<file path="src/rtl/arya_thread_dispatcher.sv">
// rtl/arya_thread_dispatcher.sv - job FIFO feeding per-thread start/busy/done slots
// Launches queued jobs on the lowest free thread and serializes tagged completions.
module arya_thread_dispatcher #(
  parameter int NUM_THREADS  = 8,
  parameter int JOB_ID_WIDTH = 8,
  parameter int FIFO_DEPTH   = 4
) (
  input  logic                                 clk,
  input  logic                                 reset,
  input  logic                                 en,
  input  logic                                 job_valid,
  input  logic [JOB_ID_WIDTH-1:0]              job_id,
  output logic                                 job_ready,
  input  logic [NUM_THREADS-1:0]               thread_busy,
  input  logic [NUM_THREADS-1:0]               thread_done,
  output logic [NUM_THREADS-1:0]               start_thread,
  output logic [NUM_THREADS*JOB_ID_WIDTH-1:0]  thread_job_id,
  output logic                                 done_valid,
  output logic [JOB_ID_WIDTH-1:0]              done_job_id,
  output logic [$clog2(NUM_THREADS+1)-1:0]     jobs_in_flight,
  output logic                                 all_idle,
  output logic                                 protocol_err
);
  localparam int PTR_W = $clog2(FIFO_DEPTH);
  localparam int CNT_W = $clog2(FIFO_DEPTH + 1);
  localparam int IDX_W = $clog2(NUM_THREADS);
  localparam int JIF_W = $clog2(NUM_THREADS + 1);

  typedef enum logic [1:0] {
    S_FREE      = 2'd0,
    S_LAUNCHED  = 2'd1,
    S_RUNNING   = 2'd2,
    S_DONE_PEND = 2'd3
  } slot_state_t;

  slot_state_t state      [NUM_THREADS];
  slot_state_t state_next [NUM_THREADS];

  logic [JOB_ID_WIDTH-1:0] fifo_mem [FIFO_DEPTH];
  logic [PTR_W-1:0]        wr_ptr, rd_ptr;
  logic [CNT_W-1:0]        fifo_count;
  logic                    fifo_empty, push, dispatch;
  logic                    free_found, pend_found, err_set;
  logic [IDX_W-1:0]        free_idx, pend_idx;

  assign job_ready  = (fifo_count != CNT_W'(FIFO_DEPTH));
  assign fifo_empty = (fifo_count == '0);
  assign push       = job_valid && job_ready;
  assign dispatch   = en && !fifo_empty && free_found;

  // Descending scan so the lowest matching index wins.
  always_comb begin
    free_found = 1'b0;
    free_idx   = '0;
    pend_found = 1'b0;
    pend_idx   = '0;
    for (int i = NUM_THREADS - 1; i >= 0; i--) begin
      if (state[i] == S_FREE) begin
        free_found = 1'b1;
        free_idx   = IDX_W'(i);
      end
      if (state[i] == S_DONE_PEND) begin
        pend_found = 1'b1;
        pend_idx   = IDX_W'(i);
      end
    end
  end

  always_comb begin
    err_set = 1'b0;
    for (int i = 0; i < NUM_THREADS; i++) begin
      state_next[i] = state[i];
      case (state[i])
        S_FREE: begin
          if (thread_done[i]) err_set = 1'b1;
          if (dispatch && free_idx == IDX_W'(i)) state_next[i] = S_LAUNCHED;
        end
        S_LAUNCHED: begin
          if (thread_done[i])      state_next[i] = S_DONE_PEND;
          else if (thread_busy[i]) state_next[i] = S_RUNNING;
        end
        S_RUNNING: begin
          if (thread_done[i]) state_next[i] = S_DONE_PEND;
        end
        S_DONE_PEND: begin
          if (pend_found && pend_idx == IDX_W'(i)) state_next[i] = S_FREE;
        end
        default: state_next[i] = S_FREE;
      endcase
    end
  end

  always_comb begin
    jobs_in_flight = '0;
    for (int i = 0; i < NUM_THREADS; i++) begin
      if (state[i] != S_FREE) jobs_in_flight = jobs_in_flight + JIF_W'(1);
    end
  end

  assign all_idle = fifo_empty && (jobs_in_flight == '0);

  always_ff @(posedge clk) begin
    if (push) fifo_mem[wr_ptr] <= job_id;
  end

  always_ff @(posedge clk) begin
    if (reset) begin
      for (int i = 0; i < NUM_THREADS; i++) state[i] <= S_FREE;
      wr_ptr        <= '0;
      rd_ptr        <= '0;
      fifo_count    <= '0;
      start_thread  <= '0;
      thread_job_id <= '0;
      done_valid    <= 1'b0;
      done_job_id   <= '0;
      protocol_err  <= 1'b0;
    end else begin
      for (int i = 0; i < NUM_THREADS; i++) state[i] <= state_next[i];
      if (push) wr_ptr <= wr_ptr + 1'b1;
      if (dispatch) rd_ptr <= rd_ptr + 1'b1;
      case ({push, dispatch})
        2'b10:   fifo_count <= fifo_count + 1'b1;
        2'b01:   fifo_count <= fifo_count - 1'b1;
        default: fifo_count <= fifo_count;
      endcase
      start_thread <= dispatch ? (NUM_THREADS'(1) << free_idx) : '0;
      if (dispatch) thread_job_id[free_idx*JOB_ID_WIDTH +: JOB_ID_WIDTH] <= fifo_mem[rd_ptr];
      done_valid <= pend_found;
      if (pend_found) done_job_id <= thread_job_id[pend_idx*JOB_ID_WIDTH +: JOB_ID_WIDTH];
      protocol_err <= protocol_err | err_set;
    end
  end
endmodule

</file>
<file path="config.mk">
export PLATFORM = ihp-sg13g2
export DESIGN_NAME = arya_thread_dispatcher
export DESIGN_NICKNAME = d
export VERILOG_FILES = /design/src/rtl/arya_thread_dispatcher.sv
export SDC_FILE = /design/constraint.sdc
export NUM_CORES = 1
export LEC_CHECK = 0
export ABC_AREA = 1
export BUFFER_PORTS_ARGS = -buffer_cell sg13g2_buf_2
export CORE_ASPECT_RATIO = 0.75
export CORE_MARGIN = 20
export CORE_UTILIZATION = 30
export CTS_BUF_LIST = sg13g2_buf_4 sg13g2_buf_8
export DETAILED_ROUTE_END_ITERATION = 16
export GPL_ROUTABILITY_DRIVEN = 0
export PLACE_DENSITY = 0.49
export SYNTH_ARGS = -nofsm -noshare
export SYNTH_HDL_FRONTEND = slang
export SYNTH_SLANG_ARGS = --single-unit
</file>
<file path="constraint.sdc">
create_clock -name clk -period 2.6 [get_ports clk]
set_clock_uncertainty 0.05 [all_clocks]
set_input_delay 0.26 -clock clk [delete_from_list [all_inputs] [get_ports clk]]
set_output_delay 0.26 -clock clk [all_outputs]
set_load 0.03 [all_outputs]
</file>
==> results.yml <==
cells_and_area:
  num_antenna_cells: 0
  area_delta_synth_final_pct: 24.5
  fin_nets: 1277
  fillers: 2856
  final_layout_size_suffix_gt1_frac: 0.170
floorplan:
  io_pins: 116
  start_util: 0.308
  die_x_um: 283
  coreArea_um2: 43200
  tap_cells: 0
  die_h_um: 222
  rows: 47
  die_area_um2: 63000
sta:
  fin_crit_ns: 2.24
  worst_slack_ns: 0.361
  tns_ns: 0
  worst_slew_pin_slew_ns: 0.376
  hold_violations: 0
  maxSlewViolCount: 0
  drv_fanout: 1
  clock.fmax_mhz: 447
  max-slew-margin-rel: 0.850
  rsz0062_at_grt: "no"
  setup_violations: 0
  min_period_over_period: 0.861
setup_path:
  r2r_slack_ns: 0.68
  r2r_start: "state[1][4]"
  crit_top_cell: "nand2_1"
  r2r-end: "thread_job_id[61]"
  max_stage_delay_ns: 0.24
  crit_chain: "nor2_1 -> o21ai_1 -> a21oi_2 -> nand3_1 -> nand2_1 -> nand2_1 -> nand2_1 -> nand2_1 -> nand2_1 -> nand2_2 -> nand2_1 -> nand2_1 -> nor2_1 -> buf_2"
  end_kind: "primary output"
  r2r_cells: 11
  critPathRequiredTime_ns: 2.29
  start_kind: "flip-flop"
  cp_max_fo: 5
  critPathSlowestCell: "nand3_1"
  crit_arrival_ns: 1.93
  critPathKind: "reg -> out"
global_routing:
  grt-ovfl-total: 0
  grt_pass1_wl_um: 50800
  antenna_found_initial: 0
  grt_max_degree: 17
  grtUsageTotal: 0.0716
  first_global_vias: 7165
synth:
  syn_area_per_cell_um2: 14.3
  ys_seq_area_frac: 0.512
  synth-seq-cells: 139
  synth_comb_area_leader: "simple AND/OR/NAND/NOR gates"
  yosys-mux-area-fraction: 0
  syn_area_um2: 13300
  synth_xor_area_frac: 0.00109
  yosys_warnings: 1
  synth-simple-area-share: 0.255
  ys_types: 29
  synth_cells: 931
  synth_compound_area_frac: 0.161
cts:
  holdBufCountCts: 0
  clk_pin_slew_worst_paths_ns: 0.03
  cts_resized: 0
  cts_buffers: 49
  post-cts-setup-buffer-count: 0
  h-tree-depth: 5
  insertion_delay_ns: 0.31
  cts_buffer_depth: 3
  cts_num_sinks: 139
  cts_tree: "built"
  clock-root-buffer: "buf_8"
power:
  power.leakage_uw: 1.72
  pwr_density_cell_nw_per_um2: 534
  p_total_uw: 8850
  ir_worst_vdd_mv: 24.1
worst_hold_path:
  whs_endpoint: "thread_job_id[44]"
  whs_path_depth: 2
  hp-class: "in -> reg"
  hp-start: "reset"
routing:
  num_vias: 6742
  drtAntennaViolNets: 0
  drt_iter0_drc: 234
  wl_um: 33900
  wire_per_inst_um: 26.9
  first_pass_iters: 4
  viasPerCell: 5.36
  drc_errors: 0
status:
  outcome: "finished with violations"
  violations: "fanout limit"
run:
  maxCapViolations: 0
placed_design:
  dpl.hpwl_um: 27400
  dp_slack_ns: 0.660
  io_buffers: 115
## cells in the final DEF (no fill, tap or decap), types with 34 or more instances in the layout
| cell type | synthesis | layout |
|---|---|---|
| nand2_1 | 216 | 216 |
| dfrbpq_1 | 139 | 139 |
| tiehi | 1 | 139 |
| buf_2 | 5 | 115 |
| a21oi_1 | 111 | 111 |
| inv_1 | 95 | 106 |
| o21ai_1 | 100 | 100 |
| nor2_1 | 77 | 77 |
| buf_8 | 5 | 49 |
| buf_1 | 23 | 48 |
| nand3_1 | 34 | 34 |
## worst max path at each step
| stage | cells past startpoint | from | endpoint | slack [ns] |
|---|---|---|---|---|
| after floorplan | 15 | state[1][3] | all_idle | 0.85 |
| after detailed placement | 14 | state[1][5] | all_idle | 0.66 |
| after global placement | 12 | state[0][7] | thread_job_id[62] | 0.71 |
| final | 14 | state[1][4] | all_idle | 0.36 |
| after CTS | 14 | state[1][4] | all_idle | 0.32 |
| after global routing | 14 | state[1][4] | all_idle | 0.09 |
## cell usage after synthesis, drive strengths merged
master | instances | area (µm²)
nor4 | 1 | 10.9
a221oi | 1 | 14.5
nand2b | 8 | 78.0
nor3 | 11 | 107
inv | 105 | 597
a21oi | 113 | 1040
nand2 | 232 | 1740
nor2 | 97 | 777
nand3 | 34 | 308
nor2b | 21 | 191
tiehi | 1 | 7.26
a22oi | 14 | 152
a21o | 3 | 38.1
buf | 34 | 345
nand3b | 1 | 12.7
dfrbpq | 139 | 6810
o21ai | 100 | 907
xor2 | 1 | 14.5
nand4 | 15 | 163
## worst max-delay path, delay by kind of cell, from the launching register on
| kind | cells | cell delay, ns |
|---|---|---|
| AND/OR/NAND/NOR | 11 | 1.03 |
| AO/OA/AOI/OAI | 2 | 0.28 |
| flip-flops | 1 | 0.20 |
| buffers and inverters | 1 | 0.12 |
## state kept, by name, summed over array words and instances, names as in the netlist, 2 cells and up, named ones only
register,cells
done_job_id,8
fifo_count,3
fifo_mem,32
rd_ptr,2
start_thread,8
state,16
thread_job_id,64
wr_ptr,2
## layout make-up
| type | count | area (µm²) | share of cell area |
|---|---|---|---|
| clock inverter | 11 | 59.9 | 0.00361 |
| multi-input combinational | 652 | 5550 | 0.335 |
| clock buffer | 49 | 1160 | 0.0697 |
| inverter | 105 | 597 | 0.0360 |
| timing repair buffer | 163 | 1390 | 0.0840 |
| sequential | 139 | 6810 | 0.411 |
| tie | 139 | 1010 | 0.0609 |
## per-layer routing
metal	up-vias	wire length, µm	GRT usage	share of wire
Metal1	3659	-	-	-
Metal2	3012	16100	0.153	0.48
Metal3	71	17500	0.135	0.52
Metal4	0	254	0	0.0075
Metal5	-	0	0	0
## where the power goes
group / internal (µW) / total, µW / switching (µW)
sequential: 3580 / 3830 / 244
clock: 1390 / 2130 / 739
combinational: 885 / 2890 / 2010
total: 5860 / 8850 / 2990
## cell families (layout without fill, tap and decap cells)
logic type,Yosys count,in the layout
simple gates,420,420
compound gates,231,231
flops,139,139
buf+inv,139,328
other cells,1,139
xor+xnor,1,1
## metrics by stage
| stage | hold WS, ns | std cells | area, µm² | util |
|---|---|---|---|---|
| 6_report | 0.0637 | 1258 | 16600 | 0.384 |
| 4_1_cts | 0.0395 | 1258 | 16600 | 0.384 |
| 2_1_floorplan | 0.218 | 1069 | 14300 | - |
| 5_1_grt | 0.0424 | 1258 | 16600 | 0.384 |
| 3_5_place_dp | 0.232 | 1198 | 15400 | 0.356 |
| 3_3_place_gp | 0.228 | 1198 | 15400 | 0.356 |
No activity file was read; power rests on OpenSTA's default activity.
